<file path="config.mk">
export PLATFORM = ihp-sg13g2
export DESIGN_NAME = updown_mod_counter
export DESIGN_NICKNAME = d
export VERILOG_FILES = /design/src/rtl/counter_pkg.sv /design/src/rtl/count_prescaler.sv /design/src/rtl/updown_mod_counter.sv
export SDC_FILE = /design/constraint.sdc
export NUM_CORES = 1
export LEC_CHECK = 0
export ABC_CLOCK_PERIOD_IN_PS = 900
export BUFFER_PORTS_ARGS = -buffer_cell sg13g2_buf_1
export CAP_MARGIN = 30
export CORE_AREA = 25 25 88 91
export DETAILED_ROUTE_END_ITERATION = 10
export DIE_AREA = 0 0 113 116
export HOLD_SLACK_MARGIN = 0.05
export SYNTH_ARGS = -nofsm -noshare
export SYNTH_HDL_FRONTEND = slang
export SYNTH_SLANG_ARGS = --single-unit
</file>
<file path="constraint.sdc">
create_clock -name clk -period 0.9 [get_ports clk]
set_input_delay 0.18 -clock clk [delete_from_list [all_inputs] [get_ports clk]]
set_output_delay 0.18 -clock clk [all_outputs]
set_load 0.05 [all_outputs]
</file>
<file path="src/rtl/counter_pkg.sv">
// counter_pkg: direction and boundary-mode encodings shared by the counter slice
package counter_pkg;
  localparam logic DIR_UP = 1'b1;
  localparam logic DIR_DOWN = 1'b0;
  localparam logic MODE_WRAP = 1'b0;
  localparam logic MODE_SAT = 1'b1;
endpackage

</file>
<file path="src/rtl/count_prescaler.sv">
// count_prescaler: emits one step per PRESCALE enabled cycles
// ports: clk, reset (async, active-high), en (advances phase), sync_clr (phase to 0), step (out)
module count_prescaler #(
  parameter int PRESCALE = 1
) (
  input  logic clk,
  input  logic reset,
  input  logic en,
  input  logic sync_clr,
  output logic step
);
  generate
    if (PRESCALE == 1) begin : g_bypass
      assign step = en;
    end else begin : g_div
      localparam int PW = $clog2(PRESCALE);
      localparam logic [PW-1:0] LAST = PW'(PRESCALE - 1);
      logic [PW-1:0] phase;
      assign step = en && phase == LAST;
      always_ff @(posedge clk or posedge reset)
        if (reset) phase <= '0;
        else if (sync_clr) phase <= '0;
        else if (en) phase <= step ? '0 : phase + 1'b1;
    end
  endgenerate
endmodule

</file>
<file path="src/rtl/updown_mod_counter.sv">
// updown_mod_counter: up/down modulo counter with wrap/saturate, prescaler, tc, sticky ovf, compare
// ports: clk, reset (async, active-high), en, up_dn, sat_mode, clr, load, load_val, cmp_val
//        -> q (registered), tc (registered strobe), ovf (registered sticky), match (q == cmp_val)
module updown_mod_counter
  import counter_pkg::*;
#(
  parameter int WIDTH = 3,
  parameter int MAX_VAL = (1 << WIDTH) - 1,
  parameter int PRESCALE = 1
) (
  input  logic             clk,
  input  logic             reset,
  input  logic             en,
  input  logic             up_dn,
  input  logic             sat_mode,
  input  logic             clr,
  input  logic             load,
  input  logic [WIDTH-1:0] load_val,
  input  logic [WIDTH-1:0] cmp_val,
  output logic [WIDTH-1:0] q,
  output logic             tc,
  output logic             ovf,
  output logic             match
);
  localparam logic [WIDTH-1:0] MAX = WIDTH'(MAX_VAL);
  logic step, up, sat, at_bound;
  logic [WIDTH-1:0] nxt, ld;
  count_prescaler #(.PRESCALE(PRESCALE)) u_pre (
    .clk(clk), .reset(reset), .en(en), .sync_clr(clr | load), .step(step)
  );
  assign up = up_dn == DIR_UP;
  assign sat = sat_mode == MODE_SAT;
  assign at_bound = up ? q == MAX : q == '0;
  // at the boundary, wrap jumps to the opposite end while saturate holds
  always_comb begin
    nxt = up ? (at_bound ? (sat ? MAX : '0) : q + 1'b1)
             : (at_bound ? (sat ? '0 : MAX) : q - 1'b1);
    ld = load_val > MAX ? MAX : load_val;
  end
  always_ff @(posedge clk or posedge reset)
    if (reset) begin
      q <= '0;
      tc <= 1'b0;
      ovf <= 1'b0;
    end else if (clr) begin
      q <= '0;
      tc <= 1'b0;
      ovf <= 1'b0;
    end else if (load) begin
      q <= ld;
      tc <= 1'b0;
    end else if (step) begin
      q <= nxt;
      tc <= at_bound;
      ovf <= ovf | at_bound;
    end else tc <= 1'b0;
  assign match = q == cmp_val;
endmodule

</file>
# --- After elaboration in Yosys (flattened, before gate mapping) ---
# Index checks and enable logic that the tools add are counted.
classes:
  n_addsub: 2
  n_mul: 0
  div_mod_pow: 0
  order_cmp: 0
  n_eq_ne: 3
  shift: 0
  muxes: 15
  bitwise_logic: 1
  n_reduce_logical: 4
op_table:
  columns: ["op", "n"]
  rows:
  - ["3-bit two-way mux", 8]
  - ["1-bit two-way mux", 7]
  - ["3-bit by 1-bit adder with 3-bit output (second input constant)", 1]
  - ["3-bit == test", 1]
  - ["3-bit == test (second input constant)", 1]
  - ["3-bit zero test", 1]
  - ["3-bit nonzero test", 1]
  - ["3-bit by 1-bit subtractor with 3-bit output (second input constant)", 1]
  - ["2-bit inequality test (second input constant)", 1]
  - ["2-bit AND reduction", 1]
  - ["2-bit nonzero test", 1]
  - ["1-bit OR", 1]
totals:
  reg_bits: 5
  latch_bits: 0
  ram_bits: 0
  mem_bits_ro: 0
  input_bits: 13
  out_inout_bits: 6
  wordCells: 28
  memories: 0

# --- Depth between registers and ports, before layout ---
# Gate-level depths: netlist of the first run.
depth:
  word_depth: 7
  depth_mapped: 6
  mapped_depth_nobuf: 5

# --- Modules after synthesis ---
# From an unflattened synthesis of the first run, not the netlist that was laid out.
unflattened:
  hier_cells: 59
  hier_area_um2: 785.5
by_module_without_submodules:
  columns: ["mod", "n_inst", "cells_per_inst", "area_per_inst_um2", "seq_area_each_um2"]
  rows:
  - ["updown_mod_counter", 1, 58, 778.3, 244.9]
  - ["count_prescaler", 1, 1, 7.3, 0.0]

# --- Worst setup path after synthesis of the first run ---
# Ideal clock, no wire load.
synth_path:
  kind: "flip-flop to output port"
  from: "register q[0]"
  to: "output match"
  arrival_time_ns: 1.052
  required_ns: 0.720
  path_slack_ns: -0.332
  stages_incl_launch_ff: 4
  path_buffers: 1
  cell_sequence: "dfrbpq_1 buf_8 xor2_1 nor3_1"
synth_via:
  elab_chain_len: 1
synth_lines:
  columns: ["element", "line_no", "source"]
  rows:
  - ["start: declaration", "updown_mod_counter.sv:20", "output logic [WIDTH-1:0] q,"]
  - ["start signal: assignment", "updown_mod_counter.sv:50", "q <= ld;"]
  - ["start signal: assignment", "updown_mod_counter.sv:53", "q <= nxt;"]
  - ["3-bit == test", "updown_mod_counter.sv:57", "assign match = q == cmp_val;"]
  - ["end: declaration", "updown_mod_counter.sv:23", "output logic match"]
# No other way between the ends.

# --- Final worst setup path of the first run ---
layout_path:
  from: "register q[2]"
  to: "output match"
# The elaborated chain is that of the path after synthesis.

==> results.toml, run 1 <==
[status]
status = "complete, but fails checks"
violations = "setup timing"

[timing]
rsz0062_at_grt = "true"
relSlewSlack_pct = 91.2
max_freq_mhz = 1090
fin_worst_skew_ns = 0.000541
drv_slew = 0
fin_hold_ws_ns = 0.224
setup_ws_ns = -0.0134
layout_min_cycle_time_ns = 0.913
hold_viol_final = 0
fin_crit_sh_pct = 101
tightest_slew_ns = 0.221
drv_fanout = 0
setup_violations = 1

[flow_run]
drv_cap = 0

[worst_setup_path]
required_ns = 0.72
critPathKind = "reg2out"
cp-start-kind = "flop"
end_kind = "primary output"
cp_max_fo = 2
cp.arrival_ns = 0.73

[floorplanning]
taps = 0
boundaryPins = 19
dieWidth_um = 113
core_mm2 = 0.00401
die_area_mm2 = 0.0131
die_h_um = 116
start_util_pct = 18.8
fp-row-count = 17

[final_layout]
final_area_mm2 = 0.00108
diodes = 0
area_growth_pct = 43.9
post-route-util_pct = 27.0
final_nets = 98
drive_gt1_share_pct = 28.6

[grt]
grt_max_degree = 8
overflow = 0
grt_antenna_before_repair = 0
grt_pass1_wl_mm = 2.68
grt_usage_pct = 1.82
grt_pass1_vias = 433

[clock_network]
cts_tree = "built"
cts_hold_buf = 0
cts.htree.levels = 1
clockRootBuffer = "buf_2"
worst_skew_pair.late_latency_ns = 0.13
cts.sinks = 5
clkTransAtPathRegs_ns = 0.03
cts_made_buffers = 3
clock_path_buffers = 2

[hold_path]
holdCritPathClass = "in2reg"

[drt]
drc = 0
via_count = 444
wirelength_mm = 1.86
first_pass_iters = 2
drt_iter0_markers = 9
postRouteAntennaNets = 0
avgRoutedWirePerCell_um = 22.1
viasPerCell = 5.29

[synthesis]
ys_ff_latch = 5
seq_area_frac_synth_pct = 32.5
syn_nets = 67
synthDistinctLibCells = 19
yosysWarnings = 1
avgSynthCellArea_um2 = 13.9
netlist_instances = 54
netlist_area_um2 = 753

[power_and_ir_drop]
leakage_nw = 186
ir_drop_mv = 3.62
power_mw = 0.631
p_per_area_mw_per_mm2 = 582

[placed_design]
place_area_um2 = 885
hpwl_mm = 1.50
portBuffers = 18
place_congestion = 0.503
place_ws_ns = 0.000294
-- worst max-delay path: stages (launching register included) --
cell,delay [ns]
dfrbpq_2,0.20
buf_8,0.08
xor2_1,0.10
nor3_2,0.11
buf_8,0.11
-- sequential cells by signal, summed over array words and instances (netlist names) --
name and count:
ovf 1, q 3, tc 1
-- path summary, 6_finish.rpt --
check / startpoint / to / slack (ns) / cells past startpoint
setup / recovery: q[2] / match / -0.01 / 4
hold / removal: load_val[0] / q[0] / 0.22 / 3
setup reg to reg: q[2] / q[0] / 0.05 / 7
hold reg to reg: ovf / ovf / 0.29 / 2
max in group asynchronous: reset / ovf / 0.55 / 2
min in group asynchronous: reset / q[0] / 0.33 / 2
-- timing repair --
action / CTS / global route
gates resized for setup: 2 / 15
pin swaps: 1 / 14
endpoints found under the hold margin: 0 / 0
setup endpoints to repair: 1 / 7
setup buffers: 3 / 2
-- report_power, final --
group	switching [mW]	internal (mW)
combinational	0.0983	0.0906
sequential	0.00781	0.318
clock	0.0472	0.0684
total	0.153	0.477
-- cells in the mapped netlist --
cell type / count / share of area, %
nor2_1: 6 / 5.8
dfrbpq_1: 5 / 33
inv_1: 5 / 3.6
o21ai_1: 4 / 4.8
a21oi_1: 3 / 3.6
a22oi_1: 3 / 4.3
and2_1: 3 / 3.6
buf_8: 3 / 9.4
nand3_1: 3 / 3.6
nor2b_1: 3 / 3.6
xor2_1: 3 / 5.8
a221oi_1: 2 / 3.9
nand2_1: 2 / 1.9
nand3b_1: 2 / 3.4
nor3_1: 2 / 2.4
nor4_1: 2 / 2.9
and3_1: 1 / 1.7
nand4_1: 1 / 1.4
or3_1: 1 / 1.7
-- kinds of logic (layout without fill, tap and decap cells) --
logic type             after synthesis  after routing  synth area share (%)
AO/OA/AOI/OAI                       12             12                  16.6
XOR/XNOR                             3              3                  5.78
buffers and inverters                8             38                  13.0
flip-flops                           5              5                  32.5
AND/OR/NAND/NOR                     26             26                  32.1
-- stage by stage --
stage	TNS [ns]	instances
2_1_floorplan	-0.0255	54
3_5_place_dp	0	75
6_report	-0.0134	84
4_1_cts	-0.0302	82
3_3_place_gp	0	75
5_1_grt	-0.0668	84
-- final cells by class --
cell class	instances	area [um2]
fill	296	2930
multi-input combinational	41	457
timing repair buffer	29	316
sequential	5	250
clock buffer	3	27.2
inverter	5	27.2
clock inverter	1	5.44
-- layout by cell type, fill, tap and decap left out, drive strengths merged, types with 3 or more instances in the layout --
master / synthesis / layout
a22oi: 3 / 3
nor2: 6 / 6
nor2b: 3 / 3
a21oi: 3 / 3
o21ai: 4 / 4
xor2: 3 / 3
buf: 3 / 32
inv: 5 / 6
nand3: 3 / 3
and2: 3 / 3
dfrbpq: 5 / 5
-- routing by layer --
layer / vias to the layer above / wire length (um) / track usage, %
Metal2: 185 / 1100 / 4.92
Metal3: 5 / 737 / 2.58
Metal4: 0 / 19 / 0
Metal1: 254 / - / -
Metal5: - / 0 / 0
Note: power is estimated with default switching activity, not from simulation.
==> inputs of run 2 (changes only) <==
--- a/config.mk
+++ b/config.mk
@@ -12,6 +12,7 @@
 export DETAILED_ROUTE_END_ITERATION = 10
 export DIE_AREA = 0 0 113 116
 export HOLD_SLACK_MARGIN = 0.05
+export SETUP_SLACK_MARGIN = 0.2
 export SYNTH_ARGS = -nofsm -noshare
 export SYNTH_HDL_FRONTEND = slang
 export SYNTH_SLANG_ARGS = --single-unit
==> results.toml, run 2 (synthesized netlist as in run 1, its figures left out) <==
[grt]
grt_pass1_wl_mm = 3.16
grt_usage_pct = 2.21
grt_max_degree = 8
grt_antenna_before_repair = 0
grt_pass1_vias = 498
overflow = 0

[worst_setup_path]
critPathKind = "reg2out"
crit_buf_inv = 2
critPathLaunch = "q[0]"
cpLargestDelayFamily = "buffers and inverters"
end_kind = "primary output"
r2r_start = "q[1]"
cp-start-kind = "flop"
worstPathCellList = "buf_2, xor2_1, nor3_2, buf_8"
required_ns = 0.72
cp_slowest_cell = "dfrbpq_2"
cp.arrival_ns = 0.76
slowest_delay_ns = 0.19
cp_max_fo = 2

[floorplanning]
die_h_um = 116
start_util_pct = 18.8
dieWidth_um = 113
die_area_mm2 = 0.0131
boundaryPins = 19
fp-row-count = 17
taps = 0
core_mm2 = 0.00401

[timing]
hold_viol_final = 0
tightest_slew_ns = 0.222
relSlewSlack_pct = 91.2
layout_min_cycle_time_ns = 0.935
drv_fanout = 0
setup_ws_ns = -0.0351
fin_crit_sh_pct = 104
drv_slew = 0
fin_hold_ws_ns = 0.211
rsz0062_at_grt = "true"
setup_violations = 2
fin_worst_skew_ns = 0.00498
max_freq_mhz = 1070

[drt]
drt_iter0_markers = 28
dr_wl_metal3_um = 769
drc = 0
viasPerCell = 5.28
drt-metal2-wl_mm = 1.23
avgRoutedWirePerCell_um = 21.0
postRouteAntennaNets = 0
wl_metal4_um = 57
via_count = 517
first_pass_iters = 5
wirelength_mm = 2.05

[status]
violations = "setup timing"
status = "complete, but fails checks"

[placed_design]
hpwl_mm = 1.70
place_congestion = 0.501
portBuffers = 18

[clock_network]
cts.htree.levels = 1
clock_path_buffers = 2
cts_hold_buf = 0
worst_skew_pair.late_latency_ns = 0.14
cts.sinks = 5
clockRootBuffer = "buf_2"
cts_made_buffers = 3
cts_tree = "built"
clkTransAtPathRegs_ns = 0.04

[final_layout]
regMostFlops = "q"
post-route-util_pct = 29.3
final_nets = 112
area_growth_pct = 55.9
drive_gt1_share_pct = 25.5
final_common_cell = "buf_1"
mostFrequentLayoutCells = "30 x buf_1, 10 x buf_2, 6 x inv_1, 6 x buf_8, 5 x nor2_1"
reg_top3 = "q (3), ovf (1), tc (1)"
diodes = 0
largest_reg_flops = 3

[flow_run]
drv_cap = 0

[power_and_ir_drop]
power_mw = 0.655
ir_drop_mv = 2.68
p_per_area_mw_per_mm2 = 558
leakage_nw = 182

[hold_path]
hold_start = "clr"
holdCritPathClass = "in2reg"
[run 2: changes by cell type in the layout (fill, tap and decap cells not counted)]
cell,before,now
a21oi_1,2,3
buf_2,7,10
nor4_1,0,1
nor4_2,2,1
a21oi_2,1,0
buf_1,19,30
[run 2: metal layers]
metal	share of wire (%)	vias to the layer above	GRT usage, %
Metal3	37	21	2.72
Metal2	60	213	6.50
Metal4	2.8	0	0
Metal5	0	-	0
Metal1	-	283	-
[run 2: layout make-up]
| type | count | area, um2 |
|---|---|---|
| Clock inverter | 1 | 5.44 |
| Clock buffer | 3 | 27.2 |
| Fill cell | 285 | 2840 |
| Timing Repair Buffer | 43 | 423 |
| Inverter | 5 | 27.2 |
| Sequential cell | 5 | 250 |
| Multi-Input combinational cell | 41 | 441 |
[run 2: final timing paths]
| kind | endpoint | slack (ns) | depth (start not counted) |
|---|---|---|---|
| setup / recovery | match | -0.04 | 4 |
| hold / removal | ovf | 0.21 | 2 |
| setup reg to reg | q[2] | -0.03 | 7 |
| hold reg to reg | ovf | 0.29 | 2 |
| max in group asynchronous | q[1] | 0.55 | 2 |
| min in group asynchronous | ovf | 0.33 | 2 |
[run 2: worst register-to-register path, stage by stage (launching register included)]
cell and delay (ns):
dfrbpq_2 0.21, buf_1 0.08, nor2b_2 0.08, buf_1 0.07
a22oi_1 0.09, nand4_1 0.14, a22oi_1 0.11, nor2_1 0.04
[run 2: through the flow]
| step | TNS [ns] | instance area [um2] | worst slack, ns | instances |
|---|---|---|---|---|
| 6_report | -0.0643 | 1170 | -0.0351 | 98 |
| 5_1_grt | -0.143 | 1170 | -0.0819 | 98 |
| 4_1_cts | -0.0419 | 1150 | -0.0419 | 96 |
| 3_5_place_dp | -0.0723 | 978 | -0.0678 | 87 |
| 3_3_place_gp | -0.0622 | 978 | -0.0622 | 87 |
| 2_1_floorplan | -0.0253 | 769 | -0.0253 | 54 |
[run 2: report_power, final]
part           switching [mW]  internal (mW)
sequential            0.00654          0.318
clock                  0.0551         0.0686
combinational           0.103          0.103
total                   0.165          0.490
[run 2: timing repair]
| action | CTS | global route |
|---|---|---|
| endpoints found under the setup margin | 11 | 9 |
| setup buffers | 5 | 2 |
| pin swaps | 5 | 3 |
| gates resized for setup | 17 | 3 |
==> inputs of run 3 (changes only) <==
--- a/config.mk
+++ b/config.mk
@@ -5,6 +5,7 @@
 export SDC_FILE = /design/constraint.sdc
 export NUM_CORES = 1
 export LEC_CHECK = 0
+export ABC_AREA = 1
 export ABC_CLOCK_PERIOD_IN_PS = 900
 export BUFFER_PORTS_ARGS = -buffer_cell sg13g2_buf_1
 export CAP_MARGIN = 30
==> results.toml, run 3 <==
[status]
status = "complete, but fails checks"
violations = "setup timing"

[synthesis]
synth_area_leaders = "dfrbpq_1 34%, nand2_2 9.0%, a21oi_1 7.5%"
synthTopCellsByCount = "7 x inv_1, 6 x a21oi_1, 6 x nand2_2, 6 x nor2_1"
seq_area_frac_synth_pct = 33.8
netlist_instances = 55
synthDistinctLibCells = 19
yosysWarnings = 1
syn_nets = 68
avgSynthCellArea_um2 = 13.2
synthMuxAreaShare_pct = 0
synth_comb_area_leader = "simple AND/OR/NAND/NOR gates"
synth.most_common_cell = "inv_1"
ys_ff_latch = 5
synthFlopType = "dfrbpq_1"
yosysTopAreaCell = "dfrbpq_1"
synth_top_area_share_pct = 33.8
netlist_area_um2 = 724
synthXorXnorAreaFrac_pct = 8.02
synth_compound_area_share_pct = 19.5
synth-simple-area-share_pct = 30.1

[floorplanning]
core_mm2 = 0.00401
die_area_mm2 = 0.0131
boundaryPins = 19
die_h_um = 116
taps = 0
dieWidth_um = 113
start_util_pct = 18.1
fp-row-count = 17

[final_layout]
finalNonFillerCells = 92
post-route-util_pct = 29.8
largest_reg_flops = 3
reg_top3 = "q (3), ovf (1), tc (1)"
mostFrequentLayoutCells = "23 x buf_1, 8 x inv_1"
fill_cells = 278
final_nets = 106
regMostFlops = "q"
drive_gt1_share_pct = 28.3
diodes = 0
area_growth_pct = 64.9
final_common_cell = "buf_1"

[placed_design]
place_ws_ns = 0.0104
portBuffers = 18
hpwl_mm = 1.56
place_congestion = 0.508
dp_cells = 79

[power_and_ir_drop]
power_mw = 0.770
p_per_area_mw_per_mm2 = 645
leakage_nw = 185
ir_drop_mv = 1.79

[worst_setup_path]
crit_path_frequent_cell = "buf_8"
reg2reg_depth = 8
required_ns = 0.72
cp_slowest_cell = "dfrbpq_2"
cp_max_fo = 4
cp.arrival_ns = 0.76
critPathKind = "reg2out"
r2r_start = "q[0]"
slowest_delay_ns = 0.20
r2r_end = "q[0]"
reg2reg_slack_ns = -0.04
cp-start-kind = "flop"
end_kind = "primary output"
worstPathCellList = "buf_8, xor2_1, nor3_2, buf_8"

[timing]
hold_viol_final = 0
drv_slew = 0
fin_crit_sh_pct = 105
max_freq_mhz = 1060
fin_tns_setup_ns = -0.0901
tightest_slew_ns = 0.147
setup_ws_ns = -0.0412
fin_worst_skew_ns = 0.0000424
rsz0062_at_grt = "true"
layout_min_cycle_time_ns = 0.941
drv_fanout = 0
setup_violations = 4
relSlewSlack_pct = 94.2

[grt]
grt_pass1_wl_mm = 2.91
grt_usage_pct = 2.01
overflow = 0
grt_pass1_vias = 482
grt_antenna_before_repair = 0
grt_max_degree = 6

[hold_path]
hold_start = "clr"
holdCritPathClass = "in2reg"
worstHoldEndpoint = "ovf"
hold_depth = 2

[clock_network]
clkTransAtPathRegs_ns = 0.03
clockRootBuffer = "buf_2"
cts_made_buffers = 3
cts.sinks = 5
clock_path_buffers = 2
cts.htree.levels = 1
cts_tree = "built"
worst_skew_pair.late_latency_ns = 0.13

[drt]
via_count = 470
viasPerCell = 5.11
avgRoutedWirePerCell_um = 21.1
drt_iter0_markers = 52
drc = 0
postRouteAntennaNets = 0
wirelength_mm = 1.94
first_pass_iters = 3

[flow_run]
drv_cap = 0
==> run 3: cell types whose count changed after synthesis, sizes merged, moves of 2 or more <==
| cell | delta |
|---|---|
| nand2 | +6 |
| a21oi | +4 |
| and2 | -3 |
| a21o | +2 |
| a221oi | -2 |
| a22oi | -2 |
| buf | -2 |
| inv | +2 |
| nand3 | +2 |
| nand3b | -2 |
| nor2b | -2 |
| nor4 | -2 |
==> run 3: critical path, delay by kind of cell (launching register included) <==
| family | cells | cell delay, ns |
|---|---|---|
| xor+xnor | 1 | 0.11 |
| simple gates | 1 | 0.12 |
| flops | 1 | 0.20 |
| buf+inv | 2 | 0.20 |
==> run 3: cell families (layout without fill, tap and decap cells) <==
kind of cell    after synthesis  after routing
simple gates                 24             24
xor+xnor                      4              4
buf+inv                       8             45
flops                         5              5
compound gates               14             14
==> run 3: cell type report <==
class	count	area [um2]	share of cell area, %
Clock buffer	3	27.2	2.28
Clock inverter	1	5.44	0.456
Multi-Input combinational cell	42	425	35.6
Inverter	7	38.1	3.19
Timing Repair Buffer	34	448	37.5
Sequential cell	5	250	21.0
==> run 3: through the flow <==
step / hold WS [ns] / cell area [um2]
4_1_cts: 0.215 / 1100
3_3_place_gp: 0.279 / 911
2_1_floorplan: 0.262 / 737
3_5_place_dp: 0.281 / 911
5_1_grt: 0.220 / 1190
6_report: 0.212 / 1190
==> run 3: repair_timing <==
item	4_1_cts	5_1_grt
hold buffers	0	0
resized for setup	16	7
setup endpoints to repair	10	10
gates cloned	0	0
pin swaps	7	6
setup buffers	7	2
==> run 3: per-layer routing <==
metal | vias up | wire length, um | GRT usage (%)
Metal5 | - | 0 | 0
Metal2 | 208 | 1150 | 5.49
Metal3 | 2 | 790 | 2.83
Metal4 | 0 | 1 | 0
Metal1 | 260 | - | -
==> run 3: worst max-delay path by stage <==
stage	slack (ns)	to	cells after the start	startpoint
after floorplan	-0.1	q[0]	9	q[0]
after global placement	0.03	q[2]	6	q[1]
after detailed placement	0.01	q[1]	8	up_dn
after CTS	-0.05	match	4	q[2]
after global routing	-0.12	q[1]	6	q[0]
final	-0.04	match	4	q[0]
==> run 3: power breakdown <==
part	total [mW]	switching, mW	internal (mW)
registers	0.339	0.0118	0.327
clock network	0.117	0.0487	0.0685
logic	0.314	0.144	0.170
